===== src/rtl/counter_pkg.sv =====
// Shared operation encoding and priority decode for the up/down counter family.
package counter_pkg;

  typedef enum logic [2:0] {
    OP_HOLD,
    OP_CLR,
    OP_LOAD,
    OP_INC,
    OP_DEC
  } counter_op_e;

  // clr beats load beats counting; inc and dec together cancel to a hold.
  function automatic counter_op_e decode_op(input logic clr, input logic load,
                                            input logic inc, input logic dec);
    if (clr)              return OP_CLR;
    else if (load)        return OP_LOAD;
    else if (inc && !dec) return OP_INC;
    else if (dec && !inc) return OP_DEC;
    else                  return OP_HOLD;
  endfunction

endpackage


===== src/rtl/counter_step_alu.sv =====
// Combinational next-value and boundary detection for counting ops (wrap or saturate).
module counter_step_alu
  import counter_pkg::*;
#(
  parameter int          WIDTH = 16,
  parameter logic [63:0] STEP  = 64'd1
) (
  input  logic [WIDTH-1:0] q,
  input  counter_op_e      op,
  input  logic             sat,
  output logic [WIDTH-1:0] next_q,
  output logic             boundary
);

  localparam logic [WIDTH:0] STEP_EXT = (WIDTH+1)'(STEP);

  // The extra top bit is the carry (up) or borrow (down) that marks a boundary.
  logic [WIDTH:0] sum;
  logic [WIDTH:0] diff;

  assign sum  = {1'b0, q} + STEP_EXT;
  assign diff = {1'b0, q} - STEP_EXT;

  always_comb begin
    // NOTE: defaults first so every path assigns both outputs and no latch is inferred.
    next_q   = q;
    boundary = 1'b0;
    case (op)
      OP_INC: begin
        boundary = sum[WIDTH];
        next_q   = (sum[WIDTH] && sat) ? '1 : sum[WIDTH-1:0];
      end
      OP_DEC: begin
        boundary = diff[WIDTH];
        next_q   = (diff[WIDTH] && sat) ? '0 : diff[WIDTH-1:0];
      end
      default: ;
    endcase
  end

endmodule


===== src/rtl/updown_counter.sv =====
// Parametrised up/down counter with clear, load, wrap/saturate, boundary pulse and sticky overflow.
module updown_counter
  import counter_pkg::*;
#(
  parameter int             WIDTH     = 16,
  parameter logic [63:0]    STEP      = 64'd1,
  parameter logic [WIDTH-1:0] RESET_VAL = '0
) (
  input  logic             clk,
  input  logic             reset_n,
  input  logic             clr,
  input  logic             load,
  input  logic [WIDTH-1:0] d,
  input  logic             inc,
  input  logic             dec,
  input  logic             sat,
  output logic [WIDTH-1:0] Q,
  output logic             tc,
  output logic             ovf
);

  counter_op_e      op;
  logic [WIDTH-1:0] alu_q;
  logic             alu_boundary;

  assign op = decode_op(clr, load, inc, dec);

  counter_step_alu #(
    .WIDTH (WIDTH),
    .STEP  (STEP)
  ) u_alu (
    .q        (Q),
    .op       (op),
    .sat      (sat),
    .next_q   (alu_q),
    .boundary (alu_boundary)
  );

  always_ff @(posedge clk or negedge reset_n) begin
    // NOTE: registered state uses non-blocking assignments so all flops update together.
    if (!reset_n) begin
      Q   <= RESET_VAL;
      tc  <= 1'b0;
      ovf <= 1'b0;
    end else begin
      case (op)
        OP_CLR: begin
          Q   <= RESET_VAL;
          tc  <= 1'b0;
          ovf <= 1'b0;
        end
        OP_LOAD: begin
          Q  <= d;
          tc <= 1'b0;
        end
        default: begin
          Q  <= alu_q;
          tc <= alu_boundary;
          if (alu_boundary) ovf <= 1'b1;
        end
      endcase
    end
  end

endmodule


===== config.mk =====
export PLATFORM = asap7
export DESIGN_NAME = updown_counter
export DESIGN_NICKNAME = d
export VERILOG_FILES = /design/src/rtl/counter_pkg.sv /design/src/rtl/counter_step_alu.sv /design/src/rtl/updown_counter.sv
export SDC_FILE = /design/constraint.sdc
export NUM_CORES = 1
export LEC_CHECK = 0
export ABC_CLOCK_PERIOD_IN_PS = 240
export BUFFER_PORTS_ARGS = -buffer_cell BUFx4_ASAP7_75t_R
export CAP_MARGIN = 20
export CORE_AREA = 1 1 9.6 9.8
export CORNER = BC
export CTS_CLUSTER_DIAMETER = 20
export CTS_CLUSTER_SIZE = 10
export DETAILED_ROUTE_END_ITERATION = 6
export DIE_AREA = 0 0 10.6 10.8
export PLACE_DENSITY = 0.55
export REMOVE_ABC_BUFFERS = 1
export SETUP_SLACK_MARGIN = 15.0
export SLEW_MARGIN = 20
export SYNTH_ARGS = -nofsm -noshare
export SYNTH_HDL_FRONTEND = slang
export SYNTH_SLANG_ARGS = --single-unit
export TNS_END_PERCENT = 30

===== constraint.sdc =====
# times in ps, capacitances in fF
create_clock -name clk -period 240 [get_ports clk]
set_input_delay 12 -clock clk [delete_from_list [all_inputs] [get_ports clk]]
set_output_delay 12 -clock clk [all_outputs]
set_load 0.5 [all_outputs]

# Word level (Yosys, flattened, before mapping)
# Index checks and enable logic that the tools add are counted.
dict set report totals {
  ff_bits 18
  latchBits 0
  mem_bits_rw 0
  mem_bits_ro 0
  inputBits 23
  out_inout_bits 18
  wordCells 32
  n_memories 0
}
dict set report op_classes {
  addsub 2
  multipliers 0
  n_div 0
  magnitude_cmp 0
  eq_ne 4
  n_shift 0
  mux 12
  bitwise 1
  reduce_logical 10
}
# op count
set ops {}
lappend ops {{case mux 16 bit (2 select lines)} 2}
lappend ops {{2-to-1 mux 16 bit} 2}
lappend ops {{adder 16 x 1 -> 17 bit, second input constant} 1}
lappend ops {{subtractor 16 x 1 -> 17 bit, second input constant} 1}
lappend ops {{2-to-1 mux 3 bit} 4}
lappend ops {{equality test 3 x 2 -> 1 bit, second input constant} 2}
lappend ops {{logical AND 1 bit} 4}
lappend ops {{case mux 1 bit (2 select lines)} 2}
lappend ops {{nonzero test 4 bit} 1}
lappend ops {{equality test 3 x 1 -> 1 bit, second input constant} 1}
lappend ops {{equality test 3 bit, second input constant} 1}
lappend ops {{logical NOT 1 bit} 2}
lappend ops {{2-to-1 mux 1 bit} 2}
lappend ops {{AND reduction 2 bit} 1}
lappend ops {{nonzero test 2 bit} 1}
lappend ops {{OR reduction 2 bit} 1}
lappend ops {{NOT 1 bit} 1}

# Longest topological paths before layout
# Gate-level depths: netlist of the first run.
dict set report logic_depth {
  word_depth 10
  depth_mapped 8
  mapped_depth_nobuf 6
}

# Modules after synthesis
# Synthesis of the first run repeated with hierarchy kept, for this count alone.
dict set report hier_totals {
  hier_cells 242
  hier_area_um2 28.387
}
# mod instances cells_per_inst area_per_inst_um2 seq_area_each_um2
set modules_own_cells {}
lappend modules_own_cells {updown_counter 1 100 14.288 6.823}
lappend modules_own_cells {counter_step_alu 1 142 14.099 0.000}

# Least setup slack after synthesis of the first run
# Ideal clock, no wire load.
dict set report synth_timing {
  path_type {register -> register}
  start {reg Q[1]}
  end {reg Q[13]}
  arrival_time_ps 228.8
  required_time_ps 234.1
  path_slack_ps 5.2
  path_stages_with_launch 8
  path_buffers 1
  synth_period_minus_slack_ps 234.8
  cell_sequence {DFFASRHQNx1 > OR4x1 > BUFx6f > OR4x2 > OR3x2 > AND3x1 > OR3x1 > AO222x2}
}
dict set report synth_via {
  elab_chain_len 5
}
# item line_no
set synth_lines {}
lappend synth_lines {{start: declaration} updown_counter.sv:17} ;# output logic [WIDTH-1:0] Q,
lappend synth_lines {{start signal: assignment} updown_counter.sv:57} ;# Q <= alu_q;
lappend synth_lines {{subtractor 16 x 1 -> 17 bit or adder 16 x 1 -> 17 bit (tied branches)} {counter_step_alu.sv:22, counter_step_alu.sv:21}}
lappend synth_lines {{logical AND 1 bit, on equally long branches} {counter_step_alu.sv:35, counter_step_alu.sv:31}}
lappend synth_lines {{2-to-1 mux 16 bit, on equally long branches} {counter_step_alu.sv:35, counter_step_alu.sv:31}}
lappend synth_lines {{case mux 16 bit (2 select lines) *} counter_step_alu.sv:28} ;# case (op)
lappend synth_lines {{case mux 16 bit (2 select lines) *} updown_counter.sv:46} ;# case (op)
# Mark *: on every way between the ends. The rest lies on a longest branch, timed or not.
# A chain may end at the register's enable or synchronous reset.

# Worst setup path in the final report of the first run
dict set report layout_timing {
  start {reg Q[10]}
  end {reg Q[13]}
}
# The elaborated chain is that of the path after synthesis.

==> results.md, run 1 <==
- Antenna cells: 0
- Asr flop ratio synth: 100%
- Residual DRC: 0
- GPL Wtd Cong: 0.544
- Vias per inst: 6.82
- Seq cells post-synth: 18
- Drt first pass iters: 4
- Most used DFF post-synth: DFFASRHQNx1
- Crit Path Max Fanout: 6
- Area Overhead vs Synth: 34.9%
- Tcrit/Tclk final: 93.5%
- Sw Pwr: 132 uW
- RSZ-0062 raised after global routing: yes
- Hold Vio Cnt, Final: 0
- Total number of vias: 2365
- Power Total: 344 uW
- Clock Latency Late Sink: 35 ps
- Leak: 0.0203 uW
- Post-Syn Area: 25.2 sq um
- Fmax: 4.46 GHz
- WS Path Type: reg2reg
- Sw frac: 38.3%
- Crit path arrival time: 259 ps
- # setup viols final: 0
- CP required: 275 ps
- FF-to-FF setup slack: 16 ps
- Reg2Reg Capture Point: Q[13]
- Die X: 10.6 um
- Critical Path End: Q[13]
- Largest net degree at the start of global routing: 19
- Initial Utilization: 34.2%
- Seq/Total Area, Yosys: 27.1%
- Sequential power share: 28.2%
- Hold crit path type: in2reg
- Worst slew margin: 71.4%
- Worst path depth: 6
- CP Cell Sequence: OR3x1 -> OR4x2 -> OR3x2 -> AND3x1 -> OR3x1 -> AO222x2
- Inst Count DP: 330
- Die area: 114 sq um
- Clock Tree Buf Depth: 2
- Final Cell Area: 34.0 sq um
- Reg2Reg Depth: 6
- # rows: 32
- Core box area: 73.7 sq um
- Aggregate global-route resource usage: 7.38%
- PD cells: 10100 nW/um^2
- Clock Skews: 3.90 ps
- Ratio of cells with drive above 1 in the final layout: 43.5%
- Crit path time final: 224 ps
- Root Buffer: BUFx2
- Buf+Inv Stages, Crit Path: 0
- Yosys cell types: 33
- Mean Syn Cell Area: 0.126 sq um
- Worst Setup SP: Q[10]
- Slew Viols, Final: 0
- Peak supply drop: 0.00219 V
- Crit end category: flop
- P_int: 213 uW
- Final ANT Viol Nets: 0
- Status: finished clean
- Post-DP HPWL: 506 um
- Commonest non-fill, non-tap cell in the layout: BUFx4
- Ports: 41
- Global-route wire length before repair: 1060 um
- Most frequent cells in the layout: BUFx4, BUFx3, INVx1, AO21x1
- Fin cells: 347
- Port bufs: 40
- Nets: 308
- Combinational Power Share: 55.7%
- Vias in the first global route: 2095
- DR WL/cell: 1.97 um
- Gate Count Post-Synth: 200
- Vert. Die Dim: 10.8 um
- 1st-iter DRT viols: 50
- CP dominant cell by count: OR3x1
- CP max stage delay: 59 ps
- Clock slew at reported path FFs: 27 ps
- Max stage delay cell, worst path: DFFASRHQNx1
- FILL cells: 427
- CTS H-tree lvls: 1
- Grt ovf: 0
- CP top delay family: simple AND/OR/NAND/NOR gates
- Final wirelength: 685 um
- Clk pwr share: 16.1%
- CTS buffer count: 3
- Worst Max-Slew Pin Slew: 91.6 ps
- # Max-Cap Violations: 0
- Startpoint Class: flop
- Number of warnings issued by yosys: 1
- CTS tree: built
- Cell Area, Placed: 32.6 sq um
- CTS Sinks: 18
- Sum of negative setup slack: 0 ps
- RR Startpoint: Q[10]
-- registers in the layout, indices dropped and copies added (netlist names) --
| register | flops |
|---|---|
| Q | 16 |
| ovf | 1 |
| tc | 1 |
-- logic make-up (layout without fill, tap and decap cells) --
family	Yosys count	in the layout	share of synthesized area, %
AOI/OAI and AO/OA	72	72	32.6
and+or+nand+nor	57	57	21.6
buffers and inverters	36	102	8.22
DFF	18	18	27.1
xor gates and xnor gates	16	16	10.3
other	1	18	0.174
-- worst min-delay path: stages --
cell     delay (ps)
BUFx2            10
BUFx4            17
AO222x2          18
-- how the worst min path moves through the flow --
| stage | startpoint | endpoint | slack (ps) | cells past startpoint |
|---|---|---|---|---|
| detailed placement | reset_n | Q[2] | 21 | 1 |
| global route | d[13] | Q[13] | 7 | 3 |
| CTS | d[13] | Q[13] | 7 | 3 |
| finish | d[13] | Q[13] | 7 | 3 |
| global placement | reset_n | Q[2] | 21 | 1 |
| floorplan | reset_n | Q[0] | -5 | 0 |
-- cell usage after synthesis (2+ instances only) --
cell         count  area (sq um)
AOI21x1          5         0.583
AND4x1           3         0.306
INVx1           25          1.09
AO21x1          23          2.01
AND5x1           3         0.350
DFFASRHQNx1     18          6.82
XNOR2x1          2         0.350
AND2x2           4         0.350
AO221x1          7          1.02
BUFx6f           2         0.292
OR3x1           10         0.875
BUFx3            2         0.175
AND3x1          13          1.14
NOR2x1           7         0.612
OA21x2          10          1.02
AO222x2          6          1.05
BUFx2            7         0.510
AO32x1           3         0.350
OA211x2          7         0.816
AO22x1           3         0.394
XNOR2x2         14          2.25
OAI21x1          7         0.816
OR4x1            5         0.510
NAND2x1          5         0.437
-- cell type report --
cell class	instances	area [sq um]	area share [%]
Tie cell	18	0.787	2.32
Timing Repair Buffer	74	6.94	20.4
Inverter	25	1.09	3.22
Multi-Input combinational cell	145	16.2	47.8
Clock buffer	3	0.219	0.644
Sequential cell	18	6.82	20.1
Tap cell	64	1.87	5.49
-- timing repair --
| item | CTS | global route |
|---|---|---|
| endpoints found under the setup margin | 3 | 12 |
| endpoints found under the hold margin | 24 | 0 |
| resized for setup | 0 | 0 |
| setup buffers | 3 | 3 |
| pin swaps | 4 | 6 |
| hold buffers | 8 | 0 |
-- layer usage --
metal | vias up | wire length, um | track usage, %
M4 | 28 | 59 | 1.71
M3 | 139 | 312 | 13.8
M6 | 0 | 0 | 0
M7 | - | 0 | 0
M2 | 1311 | 287 | 18.6
M1 | 887 | - | -
M5 | 0 | 25 | 1.85
-- power by group through the flow --
stage                     sequential [uW]  clock (uW)  combinational, uW
after floorplan                       106           0                111
after global placement               99.8           0                185
after detailed placement             99.7           0                185
after CTS                            97.2        55.5                189
after global routing                 97.7        58.0                200
final                                97.1        55.5                192
-- per-stage QoR --
step / utilization (%) / hold slack (ps) / setup WS, ps
after floorplan: - / -4.90 / -1.26
after global placement: 44.3 / 20.8 / 12.8
after detailed placement: 44.3 / 20.7 / 13.0
after CTS: 45.7 / 7.23 / 15.4
after global routing: 46.1 / 7.01 / 11.5
final: 46.1 / 6.86 / 15.7
(Power assumes the default switching activity.)
==> inputs of run 2 (changes only) <==
--- a/config.mk
+++ b/config.mk
@@ -8,17 +8,19 @@
 export ABC_CLOCK_PERIOD_IN_PS = 240
 export BUFFER_PORTS_ARGS = -buffer_cell BUFx4_ASAP7_75t_R
 export CAP_MARGIN = 20
-export CORE_AREA = 1 1 9.6 9.8
+export CORE_AREA = 1 1 10.2 10.4
 export CORNER = BC
 export CTS_CLUSTER_DIAMETER = 20
 export CTS_CLUSTER_SIZE = 10
 export DETAILED_ROUTE_END_ITERATION = 6
-export DIE_AREA = 0 0 10.6 10.8
-export PLACE_DENSITY = 0.55
+export DIE_AREA = 0 0 11.2 11.4
+export PLACE_DENSITY = 0.54
 export REMOVE_ABC_BUFFERS = 1
 export SETUP_SLACK_MARGIN = 15.0
 export SLEW_MARGIN = 20
 export SYNTH_ARGS = -nofsm -noshare
 export SYNTH_HDL_FRONTEND = slang
+export SYNTH_HIERARCHICAL = 1
+export SYNTH_MINIMUM_KEEP_SIZE = 0
 export SYNTH_SLANG_ARGS = --single-unit
 export TNS_END_PERCENT = 30
==> results.md, run 2 <==
- Status: finished clean
- DR WL/cell: 1.82 um
- CTS tree: built
- Top reg by flops: Q
- Fmax: 4.21 GHz
- Main combinational cell family by area after synthesis: simple AND/OR/NAND/NOR gates
- Crit Path Max Fanout: 5
- CP top delay family: simple AND/OR/NAND/NOR gates
- Combinational Power Share: 55.7%
- Commonest non-fill, non-tap cell in the layout: BUFx4
- Asr flop ratio synth: 100%
- Grt ovf: 0
- Buf+Inv Stages, Crit Path: 3
- Nets: 352
- Ratio of cells with drive above 1 in the final layout: 48.3%
- Gate Count Post-Synth: 242
- Most frequent cells in the layout: BUFx4, AO21x1, BUFx3, INVx1, AND2x2
- Mean Syn Cell Area: 0.117 sq um
- Compound-cell area share of the yosys netlist: 23.2%
- Number of warnings issued by yosys: 33
- Hold WS: 0.365 ps
- Seq cells post-synth: 18
- Max stage delay cell, worst path: DFFASRHQNx1
- Antenna cells: 0
- # Max-Cap Violations: 0
- Most frequent cells after synthesis: INVx1, AO21x1, AND2x2
- Slew Viols, Final: 0
- Leak: 0.0255 uW
- Aggregate global-route resource usage: 6.85%
- Seq/Total Area, Yosys: 24.0%
- Post-DP HPWL: 537 um
- CP Cell Sequence: INVx1 -> BUFx6f -> AND5x2 -> AND4x1 -> BUFx3 -> AO21x1 -> AO32x1 -> AO221x1 -> AO21x1 -> AND2x4
- Initial Utilization: 33.9%
- Peak supply drop: 0.00217 V
- Residual DRC: 0
- # rows: 34
- Leading area contributor after synthesis: DFFASRHQNx1
- Crit path time final: 237 ps
- Clock Latency Late Sink: 35 ps
- Area Overhead vs Synth: 33.7%
- Yosys cell types: 34
- Max reg flops: 16
- Cell Area, Placed: 36.7 sq um
- Hold crit path type: in2reg
- Vert. Die Dim: 11.4 um
- Tcrit/Tclk final: 98.9%
- CP required: 262 ps
- Clk pwr share: 18.2%
- Vias in the first global route: 2353
- Final ANT Viol Nets: 0
- Most frequent cell after synthesis: INVx1
- Worst Max-Slew Pin Slew: 61.1 ps
- CP dominant cell by count: AO21x1
- CTS H-tree lvls: 1
- Ports: 41
- Post-synthesis simple-gate area fraction: 36.3%
- Post-synthesis adder-cell area fraction: 0%
- 1st-iter DRT viols: 36
- Port bufs: 40
- CP max stage delay: 43 ps
- Final wirelength: 718 um
- WS Path Type: reg2reg
- # setup viols final: 0
- Worst slew margin: 80.9%
- Most used DFF post-synth: DFFASRHQNx1
- PD cells: 8150 nW/um^2
- P_int: 196 uW
- Drt first pass iters: 2
- Clock Tree Buf Depth: 2
- Final Cell Area: 38.0 sq um
- Root Buffer: BUFx2
- Total number of vias: 2486
- Fin cells: 395
- Crit path arrival time: 260 ps
- Vias per inst: 6.29
- Sequential power share: 26.2%
- Clock Skews: 3.44 ps
- Largest net degree at the start of global routing: 19
- Synth top area cells: DFFASRHQNx1, AO21x1, AND2x4
- Inst Count DP: 384
- Die area: 128 sq um
- Regs by FF count: Q (16), ovf (1), tc (1)
- XOR/XNOR share of the synthesized area: 5.65%
- Die X: 11.2 um
- Core box area: 83.8 sq um
- Post-Syn Area: 28.4 sq um
- Post-synth top area share: 24.0%
- Sw frac: 36.7%
- Crit end category: flop
- Hold Vio Cnt, Final: 0
- RSZ-0062 raised after global routing: yes
- CTS buffer count: 3
- CTS Sinks: 18
- Startpoint Class: flop
- Sw Pwr: 114 uW
- GPL Wtd Cong: 0.522
- Global-route wire length before repair: 1120 um
- Clock slew at reported path FFs: 27 ps
run 2: cell types whose count changed in the layout (fill, tap and decap cells not counted), moves of 7 or more:
cell | before | now
AND2x2 | 4 | 24
AO21x1 | 23 | 34
BUFx3 | 26 | 33
INVx1 | 25 | 32
AND2x4 | 0 | 16
run 2: final cells by class:
| cell class | count | area, sq um |
|---|---|---|
| inverters | 36 | 1.66 |
| flip-flops and latches | 18 | 6.82 |
| multi-input cells | 174 | 18.9 |
| repair buffers | 78 | 7.55 |
| fillers | 473 | 45.8 |
| well taps | 68 | 1.98 |
| clock buffers | 3 | 0.219 |
| tie cells | 18 | 0.787 |
run 2: per-stage QoR:
stage / utilization [%] / setup WS, ps / TNS, ps / total power [uW]
6_report: 45.3 / 2.53 / 0 / 309
5_1_grt: 45.3 / -3.12 / -5.42 / 321
4_1_cts: 45.0 / 2.73 / 0 / 308
3_5_place_dp: 43.8 / 3.57 / 0 / 251
3_3_place_gp: 43.8 / 5.49 / 0 / 251
2_1_floorplan: - / -6.16 / -6.16 / 193
run 2: power groups by stage:
| stage | Sequential, uW | Combinational (uW) | Clock [uW] |
|---|---|---|---|
| floorplan | 82.9 | 110 | 0 |
| global placement | 83.1 | 168 | 0 |
| detailed placement | 83.1 | 168 | 0 |
| CTS | 81.0 | 171 | 55.8 |
| global route | 81.3 | 180 | 59.8 |
| finish | 81.0 | 172 | 56.2 |
run 2: routing by layer:
layer | vias to the layer above | wire [um] | track usage (%) | part of all wire (%)
M5 | 0 | 21 | 1.75 | 2.9
M2 | 1368 | 302 | 16.3 | 42
M4 | 21 | 48 | 1.75 | 6.7
M1 | 988 | - | - | -
M7 | - | 0 | 0 | 0
M3 | 109 | 346 | 13.5 | 48
M6 | 0 | 0 | 0 | 0
run 2: kinds of logic (layout without fill, tap and decap cells):
kind of cell,Yosys count,count (layout)
flip-flops,18,18
buffers and inverters,50,117
other,1,18
AO/OA/AOI/OAI,63,63
XOR/XNOR,10,10
AND/OR/NAND/NOR,100,101
run 2: timing repair:
item                                    CTS  global route
endpoints found under the setup margin   18            18
hold buffers                              2             0
cloned                                    1             0
setup buffers                             3             2
resized for setup                         5             2
endpoints found under the hold margin    18             0
pin swaps                                 2            11
run 2: final timing paths:
kind	startpoint	end	slack (ps)	depth (start not counted)
max	Q[3]	Q[6]	3	10
min in group asynchronous	reset_n	Q[12]	8	3
max in group asynchronous	reset_n	Q[0]	217	3
min	clr	tc	0.4	3
min reg2reg	ovf	ovf	58	3
max reg2reg	Q[3]	Q[6]	3	10
run 2: tightest hold or removal path: stages:
cell and delay (ps):
BUFx4 15, NOR2x1 7, AND2x2 14
==> inputs of run 3 (changes only) <==
--- a/config.mk
+++ b/config.mk
@@ -14,8 +14,9 @@
 export CTS_CLUSTER_SIZE = 10
 export DETAILED_ROUTE_END_ITERATION = 6
 export DIE_AREA = 0 0 11.2 11.4
+export HOLD_SLACK_MARGIN = 15.0
 export PLACE_DENSITY = 0.54
-export REMOVE_ABC_BUFFERS = 1
+export RECOVER_POWER = 50
 export SETUP_SLACK_MARGIN = 15.0
 export SLEW_MARGIN = 20
 export SYNTH_ARGS = -nofsm -noshare
==> results.md, run 3 (synthesized netlist as in run 2, its figures left out) <==
- Sum of negative setup slack: 0 ps
- Regs by FF count: Q (16), ovf (1), tc (1)
- Vert. Die Dim: 11.4 um
- Final wirelength: 739 um
- Crit path arrival time: 275 ps
- Clock slew at reported path FFs: 28 ps
- Sw Pwr: 119 uW
- Crit end category: flop
- Cell Area, Placed: 36.6 sq um
- Core box area: 83.8 sq um
- Max stage delay cell, worst path: DFFASRHQNx1
- Worst Max-Slew Pin Slew: 62.1 ps
- CTS buffer count: 3
- Vias per inst: 6.26
- Drt first pass iters: 4
- CP max stage delay: 46 ps
- Setup slack after layout: 1.52 ps
- Routing usage on M3: 14.6%
- Area Overhead vs Synth: 39.1%
- Final ANT Viol Nets: 0
- # setup viols final: 0
- Total number of vias: 2597
- # Max-Cap Violations: 0
- Ratio of cells with drive above 1 in the final layout: 51.3%
- Commonest non-fill, non-tap cell in the layout: BUFx4
- Initial Utilization: 33.9%
- 1st-iter DRT viols: 84
- Status: finished clean
- CTS Sinks: 18
- CP Cell Sequence: INVx2 -> OR5x1 -> OR4x1 -> OA31x2 -> BUFx6f -> OA21x2 -> AO221x1 -> AO21x1 -> AND2x2
- Routing usage on M4: 1.17%
- Crit Path Max Fanout: 5
- GRT Max-Usage Layer: M2
- Pre-CTS setup slack: 2.79 ps
- Root Buffer: BUFx2
- Startpoint Class: flop
- Global-route wire length before repair: 1150 um
- Final Core Density: 47.1%
- Worst slew margin: 80.6%
- Aggregate global-route resource usage: 6.99%
- Die area: 128 sq um
- M2 Use GR: 16.2%
- P_int: 218 uW
- # rows: 34
- WS Path Type: reg2reg
- FF-to-FF setup slack: 2 ps
- Antenna cells: 0
- CTS tree: built
- Crit path time final: 238 ps
- Most frequent cells in the layout: BUFx4, AO21x1, INVx1, BUFx3, BUFx2
- Combinational Power Share: 52.7%
- Peak supply drop: 0.00211 V
- Sequential power share: 24.0%
- Hold crit path type: in2reg
- RSZ-0062 raised after global routing: yes
- CTS H-tree lvls: 1
- Slew Viols, Final: 0
- Vias in the first global route: 2393
- Largest net degree at the start of global routing: 19
- Clk pwr share: 23.2%
- Final Cell Area: 39.5 sq um
- CP required: 277 ps
- Post-DP HPWL: 540 um
- Nets: 371
- Clock Skews: 2.73 ps
- Ports: 41
- Hold Vio Cnt, Final: 0
- PD cells: 8530 nW/um^2
- DR WL/cell: 1.78 um
- Grt ovf: 0
- GPL Wtd Cong: 0.557
- Max reg flops: 16
- Port bufs: 40
- Clock Latency Late Sink: 35 ps
- Top reg by flops: Q
- Die X: 11.2 um
- Leak: 0.0264 uW
- Fmax: 4.19 GHz
- Clock Tree Buf Depth: 2
- Residual DRC: 0
- Tcrit/Tclk final: 99.4%
- Sw frac: 35.2%
[run 3: worst paths after layout]
kind	start	to	cells past startpoint
setup / recovery	Q[1]	Q[1]	9
hold / removal	load	tc	4
setup reg to reg	Q[1]	Q[1]	9
hold reg to reg	ovf	ovf	3
max in group asynchronous	reset_n	Q[11]	4
min in group asynchronous	reset_n	Q[14]	4
[run 3: cell type report]
class	instances	area, sq um
sequential	18	6.82
tie	18	0.787
fill	492	44.3
timing repair buffer	97	8.98
inverter	36	1.66
tap	68	1.98
multi-input combinational	174	18.9
clock buffer	4	0.394
[run 3: power groups by stage]
stage	registers, uW	clock network (uW)	logic, uW
6_report	81.0	78.3	178
5_1_grt	81.3	82.6	185
4_1_cts	81.1	79.2	177
3_5_place_dp	83.1	0	167
3_3_place_gp	83.0	0	168
2_1_floorplan	82.9	0	121
[run 3: per-stage QoR]
stage	instances	hold WS [ps]	total power [uW]
detailed placement	382	20.9	250
floorplan	259	-4.90	204
CTS	413	17.8	338
global route	415	18.5	349
finish	415	18.1	337
global placement	382	21.0	251
[run 3: critical path, delay by kind of cell, from the launching register on]
family / cells / cell delay [ps]
simple gates: 3 / 88
compound gates: 4 / 78
flops: 1 / 46
buf+inv: 2 / 26
[run 3: repair_timing]
item / in CTS / in global routing
hold buffers: 22 / 0
hold endpoints to repair: 35 / 0
endpoints found under the setup margin: 17 / 17
setup buffers: 4 / 2
resized for setup: 8 / 0
pin swaps: 6 / 15
cloned: 1 / 0
[run 3: metal layers]
layer | up-vias | routed length, um
M3 | 140 | 359
M7 | - | 0
M2 | 1406 | 305
M4 | 24 | 52
M1 | 1027 | -
M6 | 0 | 0
M5 | 0 | 21
